`src/rtl/io_pkg.sv`:
```
// io_pkg -- shared definitions for the I/O sequencer.
//   state_t   : FSM state codes, also exported on the debug 'state' port
//   SW_W      : width of the raw switch bank
//   DATA_W    : processor datapath width
//   IN_PAD_W  : zero bits prepended to the switch value on an input instruction
//   zext_sw() : widens a switch sample to a datapath word
package io_pkg;

   localparam int SW_W     = 10;
   localparam int DATA_W   = 32;
   localparam int IN_PAD_W = DATA_W - SW_W;

   typedef enum logic [1:0] {
      IDLE    = 2'd0,
      WAIT_IN = 2'd1,
      RELEASE = 2'd2,
      HALTED  = 2'd3
   } state_t;

   function automatic logic [DATA_W-1:0] zext_sw(input logic [SW_W-1:0] s);
      return {{IN_PAD_W{1'b0}}, s};
   endfunction

endpackage

```
`src/rtl/debounce.sv`:
```
// debounce -- two-flop synchronizer followed by a stability counter.
//   clk   : system clock
//   reset : synchronous, active-high
//   raw   : asynchronous push-button level
//   level : debounced level (registered)
//   press : one-cycle pulse, high in the cycle whose closing edge takes the
//           debounced level from 0 to 1, so a consumer acts on the same edge
module debounce #(
   parameter int DEBOUNCE_CYCLES = 50000
) (
   input  logic clk,
   input  logic reset,
   input  logic raw,
   output logic level,
   output logic press
);

   localparam int             CNT_W = 20;
   localparam logic [CNT_W-1:0] LAST = CNT_W'(DEBOUNCE_CYCLES - 1);

   logic             sync1_q, sync1_d;
   logic             sync2_q, sync2_d;
   logic             level_q, level_d;
   logic [CNT_W-1:0] cnt_q,   cnt_d;

   always_comb begin
      // NOTE: every output of this block gets a default before any branch,
      // so no path leaves a signal unassigned and no latch is inferred.
      sync1_d = raw;
      sync2_d = sync1_q;
      level_d = level_q;
      cnt_d   = '0;
      press   = 1'b0;
      // The counter only runs while the synchronized input disagrees with
      // the settled level; one agreeing sample drops it back to zero.
      if (sync2_q != level_q) begin
         if (cnt_q == LAST) begin
            level_d = sync2_q;
            press   = sync2_q;
         end else begin
            cnt_d = cnt_q + 1'b1;
         end
      end
   end

   always_ff @(posedge clk) begin
      // NOTE: non-blocking assignments in clocked blocks, so every flop
      // samples the pre-edge value of the others regardless of order.
      if (reset) begin
         sync1_q <= 1'b0;
         sync2_q <= 1'b0;
         level_q <= 1'b0;
         cnt_q   <= '0;
      end else begin
         sync1_q <= sync1_d;
         sync2_q <= sync2_d;
         level_q <= level_d;
         cnt_q   <= cnt_d;
      end
   end

   assign level = level_q;

endmodule

```
`src/rtl/io_sequencer.sv`:
```
// io_sequencer -- stalls the processor around input/halt instructions and
// latches output-instruction data for the display.
//   CLK, reset          : clock, synchronous active-high reset
//   Enter, sw           : raw push button and switch bank
//   in_req/out_req/
//   halt_req            : instruction decodes from Control, valid this cycle
//   wr_data             : rs operand of an output instruction
//   stall               : combinational freeze of PC and write enables
//   in_data             : zero-extended switch value for input instructions
//   disp_data/disp_valid: latched display value and "ever written" flag
//   halted, state       : halt indicator and debug state code
module io_sequencer
   import io_pkg::*;
#(
   parameter int DEBOUNCE_CYCLES = 50000
) (
   input  logic              CLK,
   input  logic              reset,
   input  logic              Enter,
   input  logic [SW_W-1:0]   sw,
   input  logic              in_req,
   input  logic              out_req,
   input  logic              halt_req,
   input  logic [DATA_W-1:0] wr_data,
   output logic              stall,
   output logic [DATA_W-1:0] in_data,
   output logic [DATA_W-1:0] disp_data,
   output logic              disp_valid,
   output logic              halted,
   output logic [1:0]        state
);

   logic enter_level;
   logic enter_press;
   logic enter_rise;

   debounce #(
      .DEBOUNCE_CYCLES(DEBOUNCE_CYCLES)
   ) u_debounce (
      .clk  (CLK),
      .reset(reset),
      .raw  (Enter),
      .level(enter_level),
      .press(enter_press)
   );

   // A press is only meaningful while the settled level is still low; a pulse
   // is never kept for later, so presses outside WAIT_IN simply vanish.
   assign enter_rise = enter_press & ~enter_level;

   state_t              state_q,      state_d;
   logic [DATA_W-1:0]   in_data_q,    in_data_d;
   logic [DATA_W-1:0]   disp_data_q,  disp_data_d;
   logic                disp_valid_q, disp_valid_d;

   always_comb begin
      state_d      = state_q;
      in_data_d    = in_data_q;
      disp_data_d  = disp_data_q;
      disp_valid_d = disp_valid_q;
      case (state_q)
         IDLE: begin
            if (halt_req) begin
               state_d = HALTED;
            end else if (in_req) begin
               state_d = WAIT_IN;
            end else if (out_req) begin
               disp_data_d  = wr_data;
               disp_valid_d = 1'b1;
            end
         end
         WAIT_IN: begin
            if (enter_rise) begin
               in_data_d = zext_sw(sw);
               state_d   = RELEASE;
            end
         end
         // One unstalled cycle lets the PC move past the input instruction
         // before its decode can be seen again.
         RELEASE: state_d = IDLE;
         HALTED:  state_d = HALTED;
         default: state_d = IDLE;
      endcase
   end

   always_ff @(posedge CLK) begin
      if (reset) begin
         state_q      <= IDLE;
         in_data_q    <= '0;
         disp_data_q  <= '0;
         disp_valid_q <= 1'b0;
      end else begin
         state_q      <= state_d;
         in_data_q    <= in_data_d;
         disp_data_q  <= disp_data_d;
         disp_valid_q <= disp_valid_d;
      end
   end

   // The stall must cover the very cycle the decode appears in IDLE, so it
   // cannot wait for the state register.
   always_comb begin
      stall = 1'b0;
      case (state_q)
         IDLE:    stall = halt_req | in_req;
         WAIT_IN: stall = 1'b1;
         HALTED:  stall = 1'b1;
         default: stall = 1'b0;
      endcase
   end

   assign in_data    = in_data_q;
   assign disp_data  = disp_data_q;
   assign disp_valid = disp_valid_q;
   assign halted     = (state_q == HALTED);
   assign state      = state_q;

endmodule
```
`config.mk`:
```
export PLATFORM = asap7
export DESIGN_NAME = io_sequencer
export DESIGN_NICKNAME = d
export VERILOG_FILES = /design/src/rtl/io_pkg.sv /design/src/rtl/debounce.sv /design/src/rtl/io_sequencer.sv
export SDC_FILE = /design/constraint.sdc
export NUM_CORES = 1
export LEC_CHECK = 0
export ABC_AREA = 0
export ABC_CLOCK_PERIOD_IN_PS = 800
export BUFFER_PORTS_ARGS = -buffer_cell BUFx2_ASAP7_75t_R
export CAP_MARGIN = 10
export CORE_MARGIN = 1.2
export CORE_UTILIZATION = 30
export CORNER = WC
export CTS_CLUSTER_SIZE = 16
export DETAILED_ROUTE_END_ITERATION = 8
export HOLD_SLACK_MARGIN = 8.0
export SETUP_SLACK_MARGIN = 15.0
export SLEW_MARGIN = 15
export SYNTH_ARGS = -nofsm -noshare
export SYNTH_HDL_FRONTEND = slang
export SYNTH_HIERARCHICAL = 1
export SYNTH_MINIMUM_KEEP_SIZE = 0
export SYNTH_SLANG_ARGS = --single-unit
```
`constraint.sdc`:
```
# times in ps, capacitances in fF
create_clock -name CLK -period 800 [get_ports CLK]
set_clock_uncertainty 5 [all_clocks]
set_input_delay 40 -clock CLK [delete_from_list [all_inputs] [get_ports CLK]]
set_output_delay 40 -clock CLK [all_outputs]
set_load 0.5 [all_outputs]
```
Yosys cells after proc, flatten, opt, wreduce, memory -nomap -nowiden. Cells that the tools add are included.

Register bits: 68. Logic and storage cells: 36.

Add/subtract/negate cells: 1. Equal/unequal tests: 7. Muxes and demuxes: 7. Bitwise gates (word level): 6. Reduce and logical (&&, ||, !) cells: 7.

Operators with widths (number): $add A20 B1 Y20 const B (1); $eq A20 B16 Y1 const B (1); $pmux W2 S4 (1); $mux W2 (3); $reduce_and A2 Y1 (3); $eq A2 B2 Y1 const B (2); $not A1 Y1 (4); $reduce_and A4 Y1 (1); $ne A3 B3 Y1 const B (1); $reduce_or A3 Y1 (1); $eq A2 B1 Y1 const B (1); $logic_not A2 Y1 (1); $mux W1 (2); $ne A2 B2 Y1 const B (1); $pmux W1 S2 (1); $reduce_or A2 Y1 (1); $and A1 B1 Y1 (1); $ne A1 B1 Y1 (1); $or A1 B1 Y1 (1).

Logic depth before layout (Yosys ltp). Gate-level depths: netlist (run 1).

Depth after elaboration: 6. Mapped depth: 10.

By module. Netlist (run 1), hierarchy kept.

By module, submodules not included: io_sequencer (times used 1, cells each 268, area an instance 31.653 um2, seq. area each 13.122 um2); debounce (times used 1, cells each 122, area an instance 16.680 um2, seq. area each 6.707 um2).

Worst setup path after synthesis (run 1). OpenSTA, ideal clock, no wires.

Path type: reg-to-reg. Start point: register u_debounce.cnt_q[5]. End point: register in_data_q[0], in the netlist in_data[0]. Arrival: 496.5 ps. Data required time: 767.4 ps. Path slack: 270.9 ps. Cell stages (with the launch flop): 10. Path buffers: 2. Clock period less this slack: 529.1 ps. Path through: DFFHQNx1 AND4x1 AND5x1 AND5x1 INVx1 OR4x1 BUFx3 NAND2x1 OA211x2 BUFx2.

Longest elaborated chain between the ends: 5.

Ends and longest elaborated chain: from (decl) (RTL line debounce.sv:24) `logic [CNT_W-1:0] cnt_q, cnt_d;`; from (signal assigned) (RTL line debounce.sv:58) `cnt_q <= cnt_d;`; $eq A20 B16 Y1 (RTL line debounce.sv:37) `if (cnt_q == LAST) begin`; $mux W1 (RTL line debounce.sv:37); $mux W1 (RTL line debounce.sv:36) `if (sync2_q != level_q) begin`; net enter_press (RTL line io_sequencer.sv:34) `logic enter_press;`; $and A1 B1 Y1 (RTL line io_sequencer.sv:49) `assign enter_rise = enter_press & ~enter_level;`; $reduce_and A2 Y1 (no source line); to (signal assigned) (RTL line io_sequencer.sv:94) `in_data_q <= in_data_d;`; to (decl) (RTL line io_sequencer.sv:52) `logic [DATA_W-1:0] in_data_q, in_data_d;`.

The timed path passes the listed nets, and every way through them passes these cells. A chain may end at the register's enable or synchronous reset.

Worst setup path in the final report (run 1).
Start point: register u_debounce.cnt_q[4]. End point: register in_data_q[3], in the netlist in_data[3].

Same word-level chain as after synthesis.

==> key figures, run 1 <==
Final layout
  • Commonest non-fill, non-tap cells in the layout: BUFx2 (156), DFFHQNx1 (68), INVx1 (58)
  • Commonest non-fill, non-tap cell in the layout: BUFx2
  • Non-Filler Instances: slightly below 600
  • Synth-to-layout area growth: 21.78%
  • Post-Route Utilization: 0.3750
  • Antenna cells: 0
  • Share of layout cells above drive strength 1: 0.4821
  • Final-stage net count: ~550

Die
  • Core Rows: between 40 and 50
  • Die outline width: 15.09 um
  • Core footprint: about 160 um2
  • Die area: 227.8 um2
  • Initial Util: 0.3080
  • Die Ht: about 15 um
  • # IOs: roughly 120

Place
  • Cell count after placement: a little over 500
  • RePlAce Congestion: between 0.5 and 0.6
  • IO buf count: 94
  • Post-DP HPWL: between 600 and 700 um

Timing
  • Final setup TNS: 0 ps
  • Max Fclk: around 1.7 GHz
  • Final period util: 0.7294
  • Endpoints failing setup: 0
  • Final hold vios: 0
  • Worst Tran Pin Value: around 260 ps
  • Tmin final: ~580 ps
  • Worst rel slew slack: 0.1878
  • Fin. max-slew vios: 0
  • Unrepaired setup endpoints after global routing: false

Global route
  • Total Routing Usage GR: 0.05166
  • GR Overflow Total: 0
  • Pin count of the biggest net entering global routing: 47
  • Vias in the first global route: 3,264
  • Global-route wire length before repair: 1507 um

Critical path
  • Crit Path Max Fanout: 10
  • Crit. End Element: register
  • WP data required: around 870 ps
  • Worst path arrival time: 649 ps
  • Startpoint types: register
  • Setup Crit Path Kind: reg2reg

Yosys
  • Yosys Warn Count: 33
  • Number of synthesized register bits: 68
  • Post-synthesis cell count: between 300 and 400
  • Mapped cell area: 48.33 um2
  • Sequential area share after synthesis: 0.4103
  • Synth async-reset ratio: 0
  • Synth Flop Type: DFFHQNx1
  • Distinct cells, synth: 33
  • Syn avg cell area: roughly 0.12 um2

Power
  • Design Power: 177.5 uW
  • Peak supply drop: 1.067 mV
  • PwrDens: around 3000 mW/mm2
  • Leak Pwr: approximately 780 nW

Min path
  • Worst min path class: in2reg

CTS
  • Root buf cell: BUFx4
  • H-tree levels: 3
  • CTS tree: built
  • CTS Sinks: between 60 and 70
  • Clock buffer depth: 2
  • Setup Fix Bufs, Post-CTS: 0
  • Clock transition at path regs: between 30 and 40 ps
  • Clk Latency, worst-skew pair: 93 ps
  • CTS Buf Count: 9
  • Post-cts resize count: 0

Detailed routing
  • Vias per cell: about 5.7
  • Length of routed M4 wiring: about 83 um
  • Number of detailed-route iterations in the first pass: 2
  • M3 wire len: 419 um
  • Initial DRC Count: 113
  • Total wire length: between 900 and 1000 um
  • Routed length per placed instance: between 1.5 and 2 um
  • Routed Antenna Nets: 0
  • Vias: 3,393
  • DRC: 0
  • M2 Wirelength: 395 um

Run
  • Number of max-cap violations: 0

Status
  • Outcome: completed
critical path: stages, from the launching register on:
cell      delay, ps
DFFHQNx1        120
AND4x1           60
AND5x1           65
AND5x1           63
INVx1            17
OR4x1            88
BUFx6f           47
BUFx6f           34
NAND2x1          17
OA211x2          41
layout make-up:
class	count	area [um2]
flip-flops and latches	68	19.83
clock inverters	2	0.1750
multi-input cells	178	18.52
tie cells	22	0.9623
repair buffers	159	11.78
well taps	92	2.683
fillers	749	98.08
clock buffers	14	2.318
inverters	59	2.595
state kept, by name, summed over array words and instances (netlist names):
| name | cells |
|---|---|
| u_debounce/sync1_q | 1 |
| state | 2 |
| u_debounce/sync2_q | 1 |
| in_data | 10 |
| disp_valid | 1 |
| u_debounce/level | 1 |
| u_debounce/cnt_q | 20 |
| disp_data | 32 |
stage by stage:
| step | worst slack (ps) | hold slack (ps) | cell area, um2 |
|---|---|---|---|
| 6_report | 216.5 | 15.51 | 58.86 |
| 5_1_grt | 200.3 | 8.243 | 58.86 |
| 4_1_cts | 204.8 | 8.587 | 57.62 |
| 3_5_place_dp | 211.2 | 67.99 | 51.63 |
| 3_3_place_gp | 222.4 | 67.11 | 51.63 |
| 2_1_floorplan | 270.9 | 26.32 | 49.25 |
where the power goes:
group	internal [mW]	leakage, nW	switching (mW)
clock network	0.0464	47.9	0.0299
registers	0.0817	175	0.00155
logic	0.0105	559	0.00664
total	0.139	781	0.0381
synth_stat cells, types with 2 or more instances:
cell type | instances | share of area
AND2x2 | 7 | 0.013
AND3x1 | 15 | 0.027
AND4x1 | 3 | 0.0063
AND5x1 | 2 | 0.0048
AO21x1 | 2 | 0.0036
AO31x2 | 2 | 0.0097
BUFx12f | 2 | 0.011
BUFx2 | 44 | 0.066
BUFx3 | 32 | 0.058
BUFx4f | 2 | 0.0048
BUFx6f | 4 | 0.012
DFFHQNx1 | 68 | 0.41
INVx1 | 58 | 0.052
NAND2x1 | 50 | 0.090
NOR2x1 | 8 | 0.014
OA211x2 | 44 | 0.11
OA21x2 | 2 | 0.0042
OAI21x1 | 7 | 0.017
OR2x2 | 4 | 0.0072
OR3x1 | 8 | 0.014
OR4x1 | 10 | 0.021
OR5x1 | 2 | 0.0048
XOR2x2 | 4 | 0.013
layer usage:
metal  track usage  up-vias  share of wire
M1               -     1395              -
M2          0.1096     1734           0.41
M3         0.09164      185           0.43
M4         0.02201       79          0.085
M5         0.03216        0          0.078
M6               0        0              0
M7               0        -              0
kinds of logic (layout without fill, tap and decap cells):
family / after synthesis / count (layout) / synth area share
buffers and inverters: 143 / 234 / 0.2057
XOR/XNOR: 5 / 5 / 0.01659
AND/OR/NAND/NOR: 112 / 112 / 0.2124
flip-flops: 68 / 68 / 0.4103
AO/OA/AOI/OAI: 61 / 61 / 0.1541
other: 1 / 22 / 0.0009050
what timing repair did:
item,4_1_cts,5_1_grt
hold buffers,48,13
endpoints found under the setup margin,0,0
hold endpoints to repair,49,13
worst paths after layout:
kind / cells after the start / slack [ps] / startpoint / to
max: 9 / 216 / u_debounce/cnt_q[4] / in_data[3]
max reg2reg: 9 / 216 / u_debounce/cnt_q[4] / in_data[3]
min reg2reg: 1 / 67 / u_debounce/sync1_q / u_debounce/sync2_q
min: 3 / 16 / wr_data[21] / disp_data[21]
Power figures use the tool's default switching activity.
==> run 2, diff against run 1 <==
- ABC_CLOCK_PERIOD_IN_PS: 800 -> 540
- clock period: 800 -> 540 ps (I/O delays scaled with it)
==> run 2 against run 1 <==
Power up 28%; wire length up 1.1%; non-clock buffer count up 40; sequential share of layout area down 1.0 points; global-route usage up 0.17 points; critical endpoint unchanged; largest cell class unchanged; largest power group unchanged; highest routed layer unchanged.
==> key figures, run 2 (synthesis results as in run 1) <==
Status
  • Outcome: completed

Detailed routing
  • Routed Antenna Nets: 0
  • M2 Wirelength: between 400 and 500 um
  • Number of detailed-route iterations in the first pass: 3
  • Length of routed M4 wiring: roughly 83 um
  • Routed length per placed instance: between 1.5 and 2 um
  • Vias per cell: approximately 5.6
  • Initial DRC Count: 42
  • DRC: 0
  • M3 wire len: 427 um
  • Total wire length: between 900 and 1000 um
  • Vias: between 3,000 and 4,000

Timing
  • Worst Tran Pin Value: 200.7 ps
  • Final setup TNS: 0 ps
  • Fin. max-slew vios: 0
  • Worst Slack Setup Final: 34.11 ps
  • Unrepaired setup endpoints after global routing: false
  • Final hold vios: 0
  • Endpoints failing setup: 0
  • Final period util: 0.9368
  • Tmin final: ~510 ps
  • Max Fclk: 1.977 GHz
  • Worst hold margin: between 15 and 20 ps
  • Worst rel slew slack: 0.3730

Die
  • Die Ht: around 15 um
  • # IOs: approximately 120
  • Core Rows: 46
  • Die outline width: roughly 15 um
  • Initial Util: 0.3080
  • Die area: around 230 um2
  • Core footprint: around 160 um2

CTS
  • Clk Latency, worst-skew pair: roughly 89 ps
  • CTS tree: built
  • CTS Buf Count: 9
  • Root buf cell: BUFx4
  • Clock buffer depth: 2
  • Clock transition at path regs: roughly 32 ps
  • CTS Sinks: slightly below 70
  • Post-cts resize count: 0
  • H-tree levels: 3

Place
  • IO buf count: between 90 and 100
  • RePlAce Congestion: around 0.56
  • Post-DP HPWL: 693.6 um
  • Post-place setup slack: 39.90 ps

Final layout
  • Area occupied by multi-input gates: roughly 19 um2
  • Largest register FFs: 32
  • Fill cell count: approximately 770
  • Commonest non-fill, non-tap cell in the layout: BUFx2
  • Share of layout cells above drive strength 1: 0.5185
  • FF/Latch Area: approximately 20 um2
  • Antenna cells: 0
  • Final-stage net count: around 590
  • Commonest non-fill, non-tap cells in the layout: BUFx2 (197), DFFHQNx1 (68), INVx1 (58)
  • Synth-to-layout area growth: 25.64%

Critical path
  • Worst path arrival time: between 500 and 600 ps
  • Crit Path Max Fanout: 21
  • Crit. End Element: register
  • Startpoint types: register
  • Setup Crit Path Kind: reg2reg
  • WP data required: ~600 ps

Global route
  • Total Routing Usage GR: 0.05337
  • GR Overflow Total: 0
  • Pin count of the biggest net entering global routing: 45
  • Vias in the first global route: 3,451
  • Global-route wire length before repair: between 1500 and 2000 um

Min path
  • Worst min path class: in2reg

Run
  • Number of max-cap violations: 0

Power
  • Peak supply drop: a little over 1 mV
  • PwrDens: around 3700 mW/mm2
  • Leak Pwr: around 800 nW
## run 2: final cells by class
type | instances | share of cell area
Clock inverter | 1 | 0.001200
Inverter | 59 | 0.04274
Sequential cell | 68 | 0.3265
Multi-Input combinational cell | 178 | 0.3049
Timing Repair Buffer | 199 | 0.2411
Tie cell | 22 | 0.01585
Clock buffer | 13 | 0.02353
Tap cell | 92 | 0.04418
## run 2: repair_timing
item | CTS | global route
hold endpoints to repair | 49 | 1
hold buffers | 90 | 1
setup buffers | 0 | 0
## run 2: power breakdown
| part | internal (mW) | switching (mW) | leakage [nW] |
|---|---|---|---|
| clock network | 0.0367 | 0.0379 | 24.9 |
| registers | 0.121 | 0.00225 | 175 |
| logic | 0.0178 | 0.0106 | 600 |
## run 2: through the flow
step                        util  cell area [um2]  power, mW  instances
after global placement    0.3351            52.59     0.1481        527
after CTS                 0.3865            60.65     0.2294        631
final                     0.3869            60.73     0.2273        632
after detailed placement  0.3351            52.59     0.1482        527
after floorplan                -            49.31     0.1451        411
after global routing      0.3869            60.73     0.2348        632
## run 2: final timing paths
kind	slack, ps	cells after the start	startpoint	endpoint
setup / recovery	34	8	u_debounce/cnt_q[10]	in_data[3]
hold / removal	16	5	halt_req	state[1]
setup reg to reg	34	8	u_debounce/cnt_q[10]	in_data[3]
hold reg to reg	68	1	u_debounce/sync1_q	u_debounce/sync2_q
## run 2: critical path, stage by stage, from the launching register on
cell	delay, ps
DFFHQNx1	101
AND4x1	63
AND3x1	46
AND5x1	62
INVx1	17
OR4x1	59
BUFx3	56
NAND2x1	26
OA211x2	43
## run 2: per-layer routing
metal	share of wire	vias to the layer above	GRT usage
M2	0.41	1790	0.1176
M1	-	1473	-
M5	0.073	0	0.02982
M6	0	0	0
M7	0	-	0
M4	0.084	71	0.01924
M3	0.43	210	0.09616
